<file path="config.mk">
export PLATFORM = ihp-sg13g2
export DESIGN_NAME = prco_fetch_flat
export DESIGN_NICKNAME = d
export VERILOG_FILES = /design/src/rtl/prco_fetch_if.sv /design/src/rtl/prco_fetch.sv /design/src/flat_wrapper.sv
export SDC_FILE = /design/constraint.sdc
export NUM_CORES = 1
export LEC_CHECK = 0
export BUFFER_PORTS_ARGS = -buffer_cell sg13g2_buf_2
export CAP_MARGIN = 20
export CORE_MARGIN = 20
export CORE_UTILIZATION = 45
export CTS_BUF_LIST = sg13g2_buf_8
export DETAILED_ROUTE_END_ITERATION = 12
export PLACE_DENSITY = 0.66
export SLEW_MARGIN = 5
export SYNTH_ARGS = -nofsm -noshare
export SYNTH_HDL_FRONTEND = slang
export SYNTH_SLANG_ARGS = --single-unit
</file>
<file path="constraint.sdc">
create_clock -name i_clk -period 2 [get_ports i_clk]
set_clock_uncertainty 0.15 [all_clocks]
set_input_delay 0.4 -clock i_clk [delete_from_list [all_inputs] [get_ports i_clk]]
set_output_delay 0.4 -clock i_clk [all_outputs]
set_load 0.1 [all_outputs]
</file>
<file path="src/rtl/prco_fetch_if.sv">
// ============================================================================
//  Module      : prco_fetch_if
//  Description : Fetch-unit bundle: enable/stall/redirect control, local
//                memory fetch port and decode-side instruction handshake.
//  Revision    : 1.0 - initial release
// ============================================================================
`default_nettype none

interface prco_fetch_if;
  logic        i_en;
  logic        i_stall;
  logic        i_branch;
  logic [15:0] i_branch_addr;
  logic        q_ce_fetch;
  logic [15:0] q_fetch_addr;
  logic        i_mem_ack;
  logic [15:0] i_mem_data;
  logic [15:0] q_instr;
  logic [15:0] q_pc;
  logic        q_valid;
  logic        i_dec_ready;
  logic        q_err;
  logic [15:0] q_fetch_count;

  modport master (
    input  i_en, i_stall, i_branch, i_branch_addr,
    input  i_mem_ack, i_mem_data, i_dec_ready,
    output q_ce_fetch, q_fetch_addr, q_instr, q_pc, q_valid, q_err, q_fetch_count
  );

  modport slave (
    output i_en, i_stall, i_branch, i_branch_addr,
    output i_mem_ack, i_mem_data, i_dec_ready,
    input  q_ce_fetch, q_fetch_addr, q_instr, q_pc, q_valid, q_err, q_fetch_count
  );
endinterface

`default_nettype wire

</file>
<file path="src/rtl/prco_fetch.sv">
// ============================================================================
//  Module      : prco_fetch
//  Description : Instruction fetch FSM: strobes local memory, captures the
//                returned word and holds it until decode accepts it.
//  Revision    : 1.0 - initial release
// ============================================================================
`default_nettype none

module prco_fetch #(
  parameter logic [15:0] P_RESET_PC    = 16'h0000,
  parameter logic [15:0] P_PC_MAX      = 16'h00FF,
  parameter int          P_ACK_TIMEOUT = 4
) (
  input  wire logic     i_clk,
  input  wire logic     i_reset,
  prco_fetch_if.master  bus
);

  localparam int C_TMO_W = (P_ACK_TIMEOUT > 2) ? $clog2(P_ACK_TIMEOUT) : 1;
  localparam logic [C_TMO_W-1:0] C_TMO_LAST = C_TMO_W'(P_ACK_TIMEOUT - 1);

  typedef enum logic [1:0] {
    ST_IDLE = 2'd0,
    ST_REQ  = 2'd1,
    ST_WAIT = 2'd2,
    ST_HOLD = 2'd3
  } state_t;

  state_t             r_state;
  logic [15:0]        r_pc;
  logic               r_kill;
  logic [C_TMO_W-1:0] r_tmo;
  logic               r_ce_fetch;
  logic [15:0]        r_fetch_addr;
  logic [15:0]        r_instr;
  logic [15:0]        r_instr_pc;
  logic               r_valid;
  logic               r_err;
  logic [15:0]        r_fetch_count;

  logic               w_go;
  logic [15:0]        w_target;
  logic [15:0]        w_pc_inc;

  assign w_go     = bus.i_en & ~bus.i_stall;
  // A redirect wins over the current PC wherever the next address is chosen.
  assign w_target = bus.i_branch ? bus.i_branch_addr : r_pc;
  assign w_pc_inc = (r_pc == P_PC_MAX) ? 16'h0000 : r_pc + 16'd1;

  always_ff @(posedge i_clk) begin
    if (!i_reset) begin
      r_state       <= ST_IDLE;
      r_pc          <= P_RESET_PC;
      r_kill        <= 1'b0;
      r_tmo         <= '0;
      r_ce_fetch    <= 1'b0;
      r_fetch_addr  <= P_RESET_PC;
      r_instr       <= 16'h0000;
      r_instr_pc    <= 16'h0000;
      r_valid       <= 1'b0;
      r_err         <= 1'b0;
      r_fetch_count <= 16'h0000;
    end else begin
      case (r_state)
        ST_IDLE: begin
          r_pc <= w_target;
          if (w_go) begin
            r_ce_fetch   <= 1'b1;
            r_fetch_addr <= w_target;
            r_state      <= ST_REQ;
          end
        end

        ST_REQ: begin
          // The strobe is already out; a redirect here must orphan its reply.
          r_ce_fetch <= 1'b0;
          r_tmo      <= '0;
          r_state    <= ST_WAIT;
          if (bus.i_branch) begin
            r_pc   <= bus.i_branch_addr;
            r_kill <= 1'b1;
          end
        end

        ST_WAIT: begin
          if (bus.i_mem_ack) begin
            if (r_kill || bus.i_branch) begin
              r_pc         <= w_target;
              r_kill       <= 1'b0;
              r_ce_fetch   <= 1'b1;
              r_fetch_addr <= w_target;
              r_state      <= ST_REQ;
            end else begin
              r_instr    <= bus.i_mem_data;
              r_instr_pc <= r_pc;
              r_valid    <= 1'b1;
              r_pc       <= w_pc_inc;
              r_state    <= ST_HOLD;
            end
          end else if (r_tmo == C_TMO_LAST) begin
            r_err   <= 1'b1;
            r_kill  <= 1'b0;
            r_pc    <= w_target;
            r_state <= ST_IDLE;
          end else begin
            r_tmo <= r_tmo + C_TMO_W'(1);
            if (bus.i_branch) begin
              r_pc   <= bus.i_branch_addr;
              r_kill <= 1'b1;
            end
          end
        end

        ST_HOLD: begin
          if (bus.i_branch || bus.i_dec_ready) begin
            r_valid <= 1'b0;
            r_pc    <= w_target;
            if (!bus.i_branch) begin
              r_fetch_count <= r_fetch_count + 16'd1;
            end
            if (w_go) begin
              r_ce_fetch   <= 1'b1;
              r_fetch_addr <= w_target;
              r_state      <= ST_REQ;
            end else begin
              r_state <= ST_IDLE;
            end
          end
        end

        default: r_state <= ST_IDLE;
      endcase
    end
  end

  assign bus.q_ce_fetch    = r_ce_fetch;
  assign bus.q_fetch_addr  = r_fetch_addr;
  assign bus.q_instr       = r_instr;
  assign bus.q_pc          = r_instr_pc;
  assign bus.q_valid       = r_valid;
  assign bus.q_err         = r_err;
  assign bus.q_fetch_count = r_fetch_count;

endmodule

`default_nettype wire
</file>
<file path="src/flat_wrapper.sv">
// flat-port wrapper written by rule: the top's interface ports become plain ports
module prco_fetch_flat 
#(
  parameter logic [15:0] P_RESET_PC    = 16'h0000,
  parameter logic [15:0] P_PC_MAX      = 16'h00FF,
  parameter int          P_ACK_TIMEOUT = 4
)
  (i_clk, i_reset, bus_i_en, bus_i_stall, bus_i_branch, bus_i_branch_addr, bus_i_mem_ack, bus_i_mem_data, bus_i_dec_ready, bus_q_ce_fetch, bus_q_fetch_addr, bus_q_instr, bus_q_pc, bus_q_valid, bus_q_err, bus_q_fetch_count);
  prco_fetch_if bus_i ();
  input  wire logic i_clk;
  input  wire logic i_reset;
  input wire logic [$bits(bus_i.i_en)-1:0] bus_i_en;
  input wire logic [$bits(bus_i.i_stall)-1:0] bus_i_stall;
  input wire logic [$bits(bus_i.i_branch)-1:0] bus_i_branch;
  input wire logic [$bits(bus_i.i_branch_addr)-1:0] bus_i_branch_addr;
  input wire logic [$bits(bus_i.i_mem_ack)-1:0] bus_i_mem_ack;
  input wire logic [$bits(bus_i.i_mem_data)-1:0] bus_i_mem_data;
  input wire logic [$bits(bus_i.i_dec_ready)-1:0] bus_i_dec_ready;
  output wire logic [$bits(bus_i.q_ce_fetch)-1:0] bus_q_ce_fetch;
  output wire logic [$bits(bus_i.q_fetch_addr)-1:0] bus_q_fetch_addr;
  output wire logic [$bits(bus_i.q_instr)-1:0] bus_q_instr;
  output wire logic [$bits(bus_i.q_pc)-1:0] bus_q_pc;
  output wire logic [$bits(bus_i.q_valid)-1:0] bus_q_valid;
  output wire logic [$bits(bus_i.q_err)-1:0] bus_q_err;
  output wire logic [$bits(bus_i.q_fetch_count)-1:0] bus_q_fetch_count;
  assign bus_i.i_en = bus_i_en;
  assign bus_i.i_stall = bus_i_stall;
  assign bus_i.i_branch = bus_i_branch;
  assign bus_i.i_branch_addr = bus_i_branch_addr;
  assign bus_i.i_mem_ack = bus_i_mem_ack;
  assign bus_i.i_mem_data = bus_i_mem_data;
  assign bus_i.i_dec_ready = bus_i_dec_ready;
  assign bus_q_ce_fetch = bus_i.q_ce_fetch;
  assign bus_q_fetch_addr = bus_i.q_fetch_addr;
  assign bus_q_instr = bus_i.q_instr;
  assign bus_q_pc = bus_i.q_pc;
  assign bus_q_valid = bus_i.q_valid;
  assign bus_q_err = bus_i.q_err;
  assign bus_q_fetch_count = bus_i.q_fetch_count;
  prco_fetch #(.P_RESET_PC(P_RESET_PC), .P_PC_MAX(P_PC_MAX), .P_ACK_TIMEOUT(P_ACK_TIMEOUT)) u_core (.i_clk(i_clk), .i_reset(i_reset), .bus(bus_i));
endmodule
</file>
## Word-level counts from Yosys, hierarchy flattened

Index checks and enable logic that the tools add are counted.

| word-level totals | value |
|---|---|
| register bits after elaboration | 88 |
| bits of input ports | 39 |
| output and inout port bits | 67 |
| logic and storage cells | 84 |

| operators by class | value |
|---|---|
| $add $sub $neg | 3 |
| eq/ne operators | 14 |
| multiplexer cells | 35 |
| bitwise operators | 5 |
| reduce and logical (&&, ||, !) cells | 16 |

Operators with widths:

| kind | number |
|---|---|
| 16-bit 2-to-1 mux | 9 |
| 16-bit case mux with 3 select lines | 2 |
| 16-bit by 1-bit adder with 16-bit output (second input constant) | 2 |
| 3-bit AND reduction | 6 |
| 16-bit by 8-bit == test with 1-bit output (second input constant) | 1 |
| 2-bit 2-to-1 mux | 7 |
| 1-bit 2-to-1 mux | 12 |
| 2-bit != test (second input constant) | 4 |
| 2-bit case mux with 4 select lines | 1 |
| 4-bit AND reduction | 2 |
| 2-bit == test (second input constant) | 3 |
| 2-bit by 1-bit != test with 1-bit output (second input constant) | 3 |
| 3-bit by 2-bit != test with 1-bit output (second input constant) | 2 |
| 1-bit inverter | 4 |
| 1-bit case mux with 2 select lines | 2 |
| 1-bit case mux with 4 select lines | 1 |
| 2-bit case mux with 2 select lines | 1 |
| 2-bit nonzero test | 2 |
| 3-bit nonzero test | 1 |
| 2-bit by 1-bit adder with 2-bit output (second input constant) | 1 |
| 2-bit by 1-bit == test with 1-bit output (second input constant) | 1 |
| 2-bit logical NOT | 1 |
| 1-bit logical OR | 2 |
| 2-bit AND reduction | 1 |
| 2 further kinds | 2 |

## Depth between registers and ports, before layout

Gate-level depths: netlist of the first run.

| depth | value |
|---|---|
| word-level depth | 5 |
| depth in mapped cells | 8 |
| depth with buffers taken out | 5 |

## Worst setup path before layout of the first run

OpenSTA, ideal clock, no wires.

| path | value |
|---|---|
| kind | reg2reg |
| start point | register u_core.r_fetch_count[1] (netlist: u_core.bus.q_fetch_count[1]) |
| end point | register u_core.r_fetch_count[15] (netlist: u_core.bus.q_fetch_count[15]) |
| setup time | 0.125 ns |
| data arrival time | 1.462 ns |
| required time | 1.725 ns |
| setup slack | 0.263 ns |
| cell stages (with the launch flop) | 6 |
| path buffers | 0 |
| period minus slack after synthesis | 1.737 ns |
| path through | dfrbpq_1 nand4_1 nor4_2 nand4_1 or3_1 a21oi_2 |

| on the way | value |
|---|---|
| word-level cells in the longest chain between the ends | 1 |

RTL lines:

| element | line | RTL |
|---|---|---|
| from (decl) | prco_fetch.sv:39 | `logic [15:0] r_fetch_count;` |
| from (signal assigned) | prco_fetch.sv:119 | `r_fetch_count <= r_fetch_count + 16'd1;` |
| 16-bit by 1-bit adder with 16-bit output | prco_fetch.sv:119 |  |

No other way between the ends.
A chain may end at the register's enable or synchronous reset.

## Worst setup path in the final report of the first run

| path | value |
|---|---|
| start point | register u_core.r_state[1] |
| end point | register u_core.r_fetch_addr[11] (netlist: u_core.bus.q_fetch_addr[11]) |

| on the way | value |
|---|---|
| word-level cells in the longest chain between the ends | 3 |
| elaborated cells on any way between the ends | 9 |
| those cells by class | eq/ne (5); mux (1); reduce/logical (3) |

RTL lines:

| element | line | RTL |
|---|---|---|
| from (decl) | prco_fetch.sv:29 | `state_t r_state;` |
| from (signal assigned) | prco_fetch.sv:52 | `r_state <= ST_IDLE;` |
| from (signal assigned) | prco_fetch.sv:70 | `r_state <= ST_REQ;` |
| from (signal assigned) | prco_fetch.sv:78 | `r_state <= ST_WAIT;` |
| 2-bit == test / 2-bit logical NOT (equally long branches) | prco_fetch.sv:64 | `case (r_state)` |
| 2-bit by 1-bit != test with 1-bit output (no source line), or another cell as far along | - |  |
| 4-bit AND reduction (no source line) | - |  |
| to (signal assigned) | prco_fetch.sv:69 | `r_fetch_addr <= w_target;` |
| to (signal assigned) | prco_fetch.sv:91 | `r_fetch_addr <= w_target;` |
| to (signal assigned) | prco_fetch.sv:123 | `r_fetch_addr <= w_target;` |
| to (decl) | prco_fetch.sv:34 | `logic [15:0] r_fetch_addr;` |

Parallel ways exist; a longest one is shown, timed or not.

==> impl_metrics.py, run 1 <==
metrics = {
    "route": {
        "dr_total_vias": 3936,
        "wl_mm": 16.9,
        "vias_per_cell": 5.37,
        "drt_iter0_markers": 201,
        "wl_per_cell_um": 23.0,
        "firstDrtPassIters": 4,
        "drc": 0,
        "antenna_left": 0,
    },
    "sta": {
        "period_share_pct": 82.7,
        "finalCriticalPeriod_ns": 1.65,
        "tightest_slew_ns": 0.381,
        "setup_viol": 0,
        "finalSetupTns_ns": 0,
        "final-max-slew-violation-count": 0,
        "fmax_mhz": 605,
        "slew_headroom_pct": 84.8,
        "hold_viol": 0,
        "drv_fanout": 1,
        "rsz0062_at_grt": "false",
    },
    "grt": {
        "grt_max_degree": 17,
        "grt_pass1_vias": 4067,
        "grt_pass1_wl_mm": 26.5,
        "grtUsageTotal_pct": 7.67,
        "grt_overflow_total": 0,
        "antenna_found_initial": 0,
    },
    "clock_tree": {
        "htreeDepth": 4,
        "root_buffer": "buf_8",
        "cts_setup_buffers": 0,
        "tritoncts": "built",
        "cts_made_buffers": 17,
        "cts_sinks": 88,
        "worstSkewPairLatency_ns": 0.23,
        "cts_resized": 0,
        "cts_hold_buf": 0,
        "path_clk_slew_ns": 0.03,
        "clockBufferDepth": 2,
    },
    "final_layout": {
        "nNetsFinal": 766,
        "nFillCells": 967,
        "seq_area_um2": 4310,
        "synthToLayoutAreaGrowth_pct": 26.2,
        "multi_input_area_um2": 3320,
        "instances_no_fill": 733,
        "diodes": 0,
        "drive_gt1_share_pct": 17.5,
    },
    "synth": {
        "avgSynthCellArea_um2": 15.8,
        "postSynthCellCount": 507,
        "yosysWarnings": 1,
        "syn-cell-area_um2": 8020,
        "ys_ff_latch": 88,
        "ys_seq_area_share_pct": 53.8,
        "synth.distinct_cells": 31,
        "ys.flop_type": "dfrbpq_1",
    },
    "power_and_ir_drop": {
        "peakVddDrop_v": 0.00923,
        "leakagePower_nw": 474,
        "power.density_nw_per_um2": 389,
    },
    "setup_path": {
        "rr_worst_depth": 7,
        "r2r-end": "u_core.bus.q_fetch_addr[11]",
        "path_class": "reg2reg",
        "cp-start-kind": "register",
        "endpoint": "u_core.bus.q_fetch_addr[11]",
        "cp.required_ns": 1.95,
        "endpoint_kind": "register",
        "critPathMaxFanout": 8,
        "worst-r2r-setup-slack_ns": 0.35,
        "crit_start": "u_core.r_state[1]",
        "arrival_ns": 1.60,
        "reg2reg_from": "u_core.r_state[1]",
    },
    "floorplanning": {
        "die_h_um": 173,
        "dieArea_um2": 30100,
        "tapCellCount": 0,
        "dieWidth_um": 173,
        "ios": 106,
        "start_util_pct": 46.9,
        "num_rows": 34,
        "core_um2": 17100,
    },
    "placed_design": {
        "io_buffer_count": 105,
        "gp_congestion": 0.554,
        "dp_hpwl_mm": 13.7,
        "post-place-cells": 708,
    },
    "outcome": {
        "violations": "fanout limit",
        "status": "complete, but fails checks",
    },
    "job": {
        "drv_cap": 0,
    },
    "hold_path": {
        "hp-class": "reg2reg",
        "worstHoldStart": "u_core.r_pc[10]",
    },
}
per-layer routing:
layer	global-route usage [%]	routed length [um]	vias to the layer above
Metal1	-	-	2130
Metal2	19.4	9210	1748
Metal3	12.1	7410	58
Metal4	0	266	0
Metal5	0	0	-
power by group:
part	switching, mW	internal, mW
combinational	0.254	0.104
clock	0.461	0.631
sequential	0.0318	2.45
total	0.746	3.19
synth_stat cells (3+ instances only):
cell type	n	area share [%]
nand2_1	91	8.2
dfrbpq_1	88	54
a21oi_1	51	5.8
nor2_1	43	3.9
buf_1	35	3.2
o21ai_1	35	4.0
nor3_1	23	2.6
nand3_1	20	2.3
and2_1	17	1.9
inv_1	16	1.1
nor2b_1	13	1.5
xor2_1	12	2.2
nand4_1	9	1.2
nor4_1	8	1.1
xnor2_1	8	1.4
a21o_1	6	0.95
a221oi_1	4	0.72
a22oi_1	4	0.54
nand2b_1	4	0.45
buf_2	3	0.34
mux2_1	3	0.68
or2_1	3	0.34
how the worst min path moves through the flow:
| stage | endpoint | slack [ns] | depth (start not counted) |
|---|---|---|---|
| after floorplan | u_core.r_pc[3] | 0.14 | 2 |
| after global routing | u_core.bus.q_err | 0.16 | 2 |
| after global placement | u_core.bus.q_instr[12] | 0.13 | 2 |
| after detailed placement | u_core.bus.q_pc[10] | 0.14 | 2 |
| final | u_core.bus.q_pc[10] | 0.14 | 2 |
| after CTS | u_core.bus.q_pc[10] | 0.15 | 2 |
placed cells by master, fill, tap and decap left out, types with 3 or more instances in the layout:
cell      count
a21o_1        6
a21oi_1      51
a221oi_1      4
a22oi_1       4
and2_1       17
buf_1        45
buf_2       107
buf_8        18
dfrbpq_1     88
inv_1        24
mux2_1        3
nand2_1      91
nand2b_1      4
nand3_1      20
nand4_1       9
nor2_1       43
nor2b_1      13
nor3_1       23
nor4_1        8
o21ai_1      35
or2_1         3
tiehi        88
xnor2_1       8
xor2_1       12
final cells by class:
cell class                      count  share of cell area, %
Clock buffer                       17                   3.96
Tie cell                           88                   6.31
Sequential cell                    88                   42.6
Multi-Input combinational cell    363                   32.8
Inverter                           16                  0.861
Timing Repair Buffer              153                   13.1
Clock inverter                      8                  0.430
logic make-up after synthesis:
| family | share of synthesized area (%) |
|---|---|
| flops | 53.8 |
| xor+xnor | 3.62 |
| other cells | 0.0905 |
| mux | 0.679 |
| compound gates | 12.1 |
| simple gates | 24.9 |
| buf+inv | 4.77 |
flip-flops by register name, indices dropped and copies added (netlist names):
| signal | flops |
|---|---|
| u_core.r_state | 2 |
| u_core.bus.q_fetch_addr | 16 |
| u_core.bus.q_instr | 16 |
| u_core.r_tmo | 2 |
| u_core.r_kill | 1 |
| u_core.r_pc | 16 |
| u_core.bus.q_fetch_count | 16 |
| u_core.bus.q_ce_fetch | 1 |
| u_core.bus.q_valid | 1 |
| u_core.bus.q_pc | 16 |
| u_core.bus.q_err | 1 |
metrics by stage:
stage | setup slack, ns | power, mW | hold slack, ns | cell area, um^2 | util (%)
after floorplan | 0.263 | 2.76 | 0.137 | 8650 | -
after global placement | 0.293 | 2.86 | 0.134 | 9670 | 56.6
after detailed placement | 0.214 | 2.87 | 0.139 | 9670 | 56.6
final | 0.346 | 3.93 | 0.144 | 10100 | 59.2
after CTS | 0.352 | 3.96 | 0.147 | 10100 | 59.2
after global routing | 0.225 | 4.07 | 0.165 | 10100 | 59.2
worst max-delay path: stages, from the launching register on:
cell,delay (ns)
dfrbpq_1,0.21
buf_1,0.15
nand3b_1,0.25
o21ai_1,0.15
o21ai_1,0.24
buf_1,0.19
nor2b_1,0.10
nor3_1,0.08
No activity file was read; power rests on OpenSTA's default activity.
==> run 2, diff against run 1 <==
PLACE_DENSITY = 0.69   (was 0.66)
clock period = 1.5 ns   (was 2 ns; I/O delays follow)
==> impl_metrics.py, run 2 (synthesis results as in run 1) <==
metrics = {
    "clock_tree": {
        "root_buffer": "buf_8",
        "tritoncts": "built",
        "cts_hold_buf": 0,
        "path_clk_slew_ns": 0.03,
        "clockBufferDepth": 2,
        "cts_made_buffers": 17,
        "cts_sinks": 88,
        "htreeDepth": 4,
        "worstSkewPairLatency_ns": 0.23,
    },
    "grt": {
        "grtUsageTotal_pct": 7.64,
        "antenna_found_initial": 0,
        "use_metal3_pct": 11.6,
        "grt_pass1_vias": 4096,
        "grt_max_degree": 17,
        "grt_pass1_wl_mm": 26.5,
        "grt-busiest-layer": "Metal2",
        "grt_overflow_total": 0,
        "use_metal4_pct": 0,
        "metal2_usage_pct": 20.0,
    },
    "setup_path": {
        "rr_worst_depth": 7,
        "critPathSlowestCell": "dfrbpq_1",
        "slowest_delay_ns": 0.23,
        "crit_family": "simple AND/OR/NAND/NOR gates",
        "path_class": "reg2reg",
        "endpoint_kind": "register",
        "cp.required_ns": 1.46,
        "arrival_ns": 1.37,
        "path_buf_inv": 2,
        "crit_top_cell": "buf_1",
        "worst-r2r-setup-slack_ns": 0.09,
        "r2r-end": "u_core.bus.q_fetch_count[11]",
        "cp_cell_sequence": "nand3b_1 > buf_1 > nor4_2 > buf_1 > nand4_1 > xor2_1 > nor2_1",
        "reg2reg_from": "u_core.r_state[1]",
        "critPathMaxFanout": 6,
        "cp-start-kind": "register",
    },
    "power_and_ir_drop": {
        "pwr-share-clk_pct": 28.2,
        "peakVddDrop_v": 0.0174,
        "switching_power_mw": 1.02,
        "leakagePower_nw": 458,
        "internal_power_mw": 4.28,
        "comb_power_share_pct": 9.4,
        "seq_power_share_pct": 62.4,
        "power.density_nw_per_um2": 511,
        "switching_share_pct": 19.3,
    },
    "sta": {
        "tightest_slew_ns": 0.267,
        "finalSetupTns_ns": 0,
        "period_share_pct": 94.1,
        "finalCriticalPeriod_ns": 1.41,
        "final-max-slew-violation-count": 0,
        "setup_viol": 0,
        "hold_viol": 0,
        "finalWorstSetupSlack_ns": 0.0881,
        "drv_fanout": 1,
        "fmax_mhz": 708,
        "slew_headroom_pct": 89.4,
    },
    "placed_design": {
        "dp_hpwl_mm": 13.7,
        "post-place-cells": 725,
        "place_ws_ns": -0.0321,
        "gp_congestion": 0.543,
        "io_buffer_count": 105,
    },
    "outcome": {
        "violations": "fanout limit",
        "status": "complete, but fails checks",
    },
    "final_layout": {
        "layout_common_cells": "buf_2, nand2_1, tiehi",
        "drive_gt1_share_pct": 20.6,
        "final_core_util_pct": 60.8,
        "nNetsFinal": 784,
        "diodes": 0,
        "nFillCells": 974,
        "instances_no_fill": 757,
        "synthToLayoutAreaGrowth_pct": 29.5,
        "multi_input_area_um2": 3330,
        "final_common_cell": "buf_2",
        "seq_area_um2": 4330,
    },
    "route": {
        "drc": 0,
        "firstDrtPassIters": 4,
        "wl_per_cell_um": 22.5,
        "dr_total_vias": 4042,
        "metal2_length_mm": 9.41,
        "wl_mm": 17.0,
        "vias_per_cell": 5.34,
        "antenna_left": 0,
        "drt_iter0_markers": 203,
        "wl_metal4_um": 440,
        "metal3_length_mm": 7.15,
    },
    "hold_path": {
        "hold_path_end": "u_core.bus.q_instr[8]",
        "holdPathStages": 3,
        "hp-class": "in2reg",
        "worstHoldStart": "bus_i_mem_data[8]",
    },
    "floorplanning": {
        "core_um2": 17100,
        "tapCellCount": 0,
        "num_rows": 34,
        "dieArea_um2": 30100,
        "start_util_pct": 46.9,
        "ios": 106,
        "die_h_um": 173,
        "dieWidth_um": 173,
    },
    "job": {
        "drv_cap": 0,
    },
}
-- run 2: changes by cell type in the layout (fill, tap and decap cells not counted) --
cell,delta
nor4_1,-1
buf_1,-1
buf_4,+5
inv_1,+6
buf_2,+13
nor4_2,+1
dfrbpq_1,-8
dfrbpq_2,+8
buf_8,+1
-- run 2: power groups by stage --
stage	Combinational (mW)	Sequential, mW	Clock (mW)
6_report	0.496	3.31	1.50
5_1_grt	0.535	3.32	1.60
4_1_cts	0.494	3.31	1.52
3_5_place_dp	0.492	3.34	0
3_3_place_gp	0.485	3.34	0
2_1_floorplan	0.202	3.47	0
-- run 2: final cells by class --
type,count,area share [%]
flip-flops and latches,88,41.7
multi-input cells,363,32.0
repair buffers,171,14.7
tie cells,88,6.15
clock buffers,17,3.86
inverters,16,0.839
clock inverters,14,0.734
-- run 2: worst reg2reg max path: stages (launching register included) --
cell,delay (ns)
dfrbpq_1,0.23
nand3b_1,0.13
buf_1,0.10
nor4_2,0.17
buf_1,0.18
nand4_1,0.15
xor2_1,0.13
nor2_1,0.05
-- run 2: how the worst max path moves through the flow --
stage / startpoint / to / slack, ns / cells after the start
after floorplan: u_core.bus.q_fetch_count[1] / u_core.bus.q_fetch_count[15] / -0.04 / 5
final: u_core.r_state[1] / u_core.bus.q_fetch_count[11] / 0.09 / 7
after global routing: u_core.r_state[1] / u_core.bus.q_fetch_count[11] / -0.005 / 7
after detailed placement: bus_i_branch / u_core.bus.q_fetch_addr[10] / -0.03 / 9
after CTS: u_core.r_state[1] / u_core.bus.q_fetch_addr[10] / 0.09 / 8
after global placement: bus_i_branch / u_core.bus.q_fetch_addr[9] / 0.03 / 9
-- run 2: per-layer routing --
metal	vias up	share of wire, %
Metal5	-	0
Metal4	0	2.6
Metal3	93	42
Metal2	1778	55
Metal1	2171	-
-- run 2: metrics by stage --
stage               power, mW  area (um^2)  hold WS, ns
floorplan                3.68         8660        0.137
global placement         3.83         9890        0.135
detailed placement       3.83         9890        0.137
CTS                      5.33        10400       0.0755
global route             5.46        10400       0.0710
finish                   5.30        10400       0.0885
-- run 2: repair_timing --
item / in CTS / in global routing
setup buffers: 0 / 1
gates resized for setup: 0 / 2
setup endpoints to repair: 0 / 7
==> run 3, diff against run 2 <==
PLACE_DENSITY = 0.72   (was 0.69)
==> impl_metrics.py, run 3 (synthesis results as in run 1) <==
metrics = {
    "clock_tree": {
        "worstSkewPairLatency_ns": 0.23,
        "htreeDepth": 4,
        "cts_made_buffers": 17,
        "clockBufferDepth": 2,
        "tritoncts": "built",
        "root_buffer": "buf_8",
        "path_clk_slew_ns": 0.03,
        "cts_sinks": 88,
    },
    "final_layout": {
        "diodes": 0,
        "drive_gt1_share_pct": 21.4,
        "nNetsFinal": 788,
        "layout_common_cells": "buf_2, nand2_1, tiehi",
        "nFillCells": 952,
        "final_common_cell": "buf_2",
        "synthToLayoutAreaGrowth_pct": 31.4,
    },
    "setup_path": {
        "arrival_ns": 1.35,
        "rr_worst_depth": 6,
        "worst-r2r-setup-slack_ns": 0.11,
        "reg2reg_from": "u_core.r_state[0]",
        "endpoint_kind": "register",
        "path_buf_inv": 1,
        "critPathMaxFanout": 6,
        "cp.required_ns": 1.46,
        "r2r-end": "u_core.bus.q_fetch_count[11]",
        "path_class": "reg2reg",
        "cp.depth": 6,
        "crit_family": "simple AND/OR/NAND/NOR gates",
        "slowest_delay_ns": 0.24,
        "cp-start-kind": "register",
        "critPathSlowestCell": "dfrbpq_1",
        "cp_cell_sequence": "nand3b_1 > nor4_2 > buf_1 > nand4_1 > xor2_1 > nor2_1",
    },
    "grt": {
        "antenna_found_initial": 0,
        "use_metal3_pct": 12.2,
        "use_metal4_pct": 0,
        "grt_max_degree": 17,
        "grt_overflow_total": 0,
        "grtUsageTotal_pct": 7.61,
        "grt-busiest-layer": "Metal2",
        "metal2_usage_pct": 19.0,
        "grt_pass1_vias": 4197,
        "grt_pass1_wl_mm": 26.6,
    },
    "route": {
        "firstDrtPassIters": 4,
        "wl_mm": 16.9,
        "vias_per_cell": 5.25,
        "metal3_length_mm": 7.47,
        "wl_per_cell_um": 22.2,
        "drt_iter0_markers": 127,
        "wl_metal4_um": 271,
        "metal2_length_mm": 9.19,
        "antenna_left": 0,
        "drc": 0,
        "dr_total_vias": 4004,
    },
    "sta": {
        "finalCriticalPeriod_ns": 1.39,
        "whs_ns": 0.0930,
        "setup_viol": 0,
        "drv_fanout": 1,
        "period_share_pct": 93.0,
        "slew_headroom_pct": 90.2,
        "finalSetupTns_ns": 0,
        "final-max-slew-violation-count": 0,
        "fmax_mhz": 717,
        "rsz0062_at_grt": "false",
        "hold_viol": 0,
        "tightest_slew_ns": 0.247,
    },
    "power_and_ir_drop": {
        "internal_power_mw": 4.29,
        "pwr-share-clk_pct": 27.8,
        "peakVddDrop_v": 0.00911,
        "switching_share_pct": 18.9,
        "leakagePower_nw": 456,
        "switching_power_mw": 0.999,
        "comb_power_share_pct": 9.7,
        "power.density_nw_per_um2": 502,
        "seq_power_share_pct": 62.6,
    },
    "hold_path": {
        "holdPathStages": 3,
        "hp-class": "in2reg",
        "hold_path_end": "u_core.bus.q_instr[1]",
        "worstHoldStart": "bus_i_mem_data[1]",
    },
    "floorplanning": {
        "num_rows": 34,
        "ios": 106,
        "dieWidth_um": 173,
        "start_util_pct": 46.9,
        "tapCellCount": 0,
        "die_h_um": 173,
        "dieArea_um2": 30100,
        "core_um2": 17100,
    },
    "outcome": {
        "violations": "fanout limit",
        "status": "complete, but fails checks",
    },
    "placed_design": {
        "dp_hpwl_mm": 13.8,
        "gp_congestion": 0.548,
        "io_buffer_count": 105,
    },
    "job": {
        "drv_cap": 0,
    },
}
==> run 3: changes by cell type in the layout (fill, tap and decap cells not counted) <==
cell    before  now
buf_4        5    9
buf_2      120  116
buf_8       19   24
nor2_1      43   42
nor2_2       0    1
nor3_2       1    2
nor3_1      23   22
inv_1       30   31
buf_1       44   43
==> run 3: power by group through the flow <==
| stage | clock, mW | combinational, mW | sequential (mW) |
|---|---|---|---|
| after detailed placement | 0 | 0.501 | 3.34 |
| final | 1.47 | 0.511 | 3.31 |
| after global routing | 1.59 | 0.554 | 3.31 |
| after floorplan | 0 | 0.202 | 3.47 |
| after CTS | 1.51 | 0.503 | 3.31 |
| after global placement | 0 | 0.494 | 3.34 |
==> run 3: how the worst max path moves through the flow <==
stage | start | end | slack [ns]
final | u_core.r_state[0] | u_core.bus.q_fetch_count[11] | 0.11
after CTS | u_core.r_state[0] | u_core.r_pc[8] | 0.02
after detailed placement | bus_i_en | u_core.bus.q_fetch_addr[7] | -0.06
after global routing | u_core.r_state[0] | u_core.bus.q_fetch_count[11] | 0.003
after floorplan | u_core.bus.q_fetch_count[1] | u_core.bus.q_fetch_count[15] | -0.04
after global placement | bus_i_branch | u_core.bus.q_fetch_count[11] | 0.003
==> run 3: cell type report <==
type | count | area (um^2) | share of cell area, %
Sequential cell | 88 | 4330 | 41.1
Multi-Input combinational cell | 363 | 3340 | 31.7
Timing Repair Buffer | 175 | 1660 | 15.8
Tie cell | 88 | 639 | 6.06
Clock buffer | 17 | 401 | 3.81
Inverter | 16 | 87.1 | 0.827
Clock inverter | 15 | 81.6 | 0.775
==> run 3: worst min-delay path, cell delays in order <==
cell,delay (ns)
buf_2,0.06
nand2_1,0.03
a21oi_1,0.05
==> run 3: timing repair <==
item                                    4_1_cts  5_1_grt
hold buffers                                  0        0
resized for setup                             0        4
endpoints found under the setup margin        0        8
setup buffers                                 0        3
==> run 3: metrics by stage <==
step                      area, um^2  setup slack (ns)  instances  total power, mW  utilization [%]
after floorplan                 8660           -0.0403        594             3.68                -
after global placement         10000           0.00271        727             3.83             58.5
final                          10500             0.105        762             5.29             61.6
after detailed placement       10000           -0.0588        727             3.84             58.5
after CTS                      10500            0.0218        759             5.32             61.3
after global routing           10500           0.00300        762             5.45             61.6
==> run 3: routing by layer <==
metal   up-vias  share of wire (%)
Metal5        -              0.012
Metal4        2                1.6
Metal3       63                 44
Metal2     1756                 54
Metal1     2183                  -
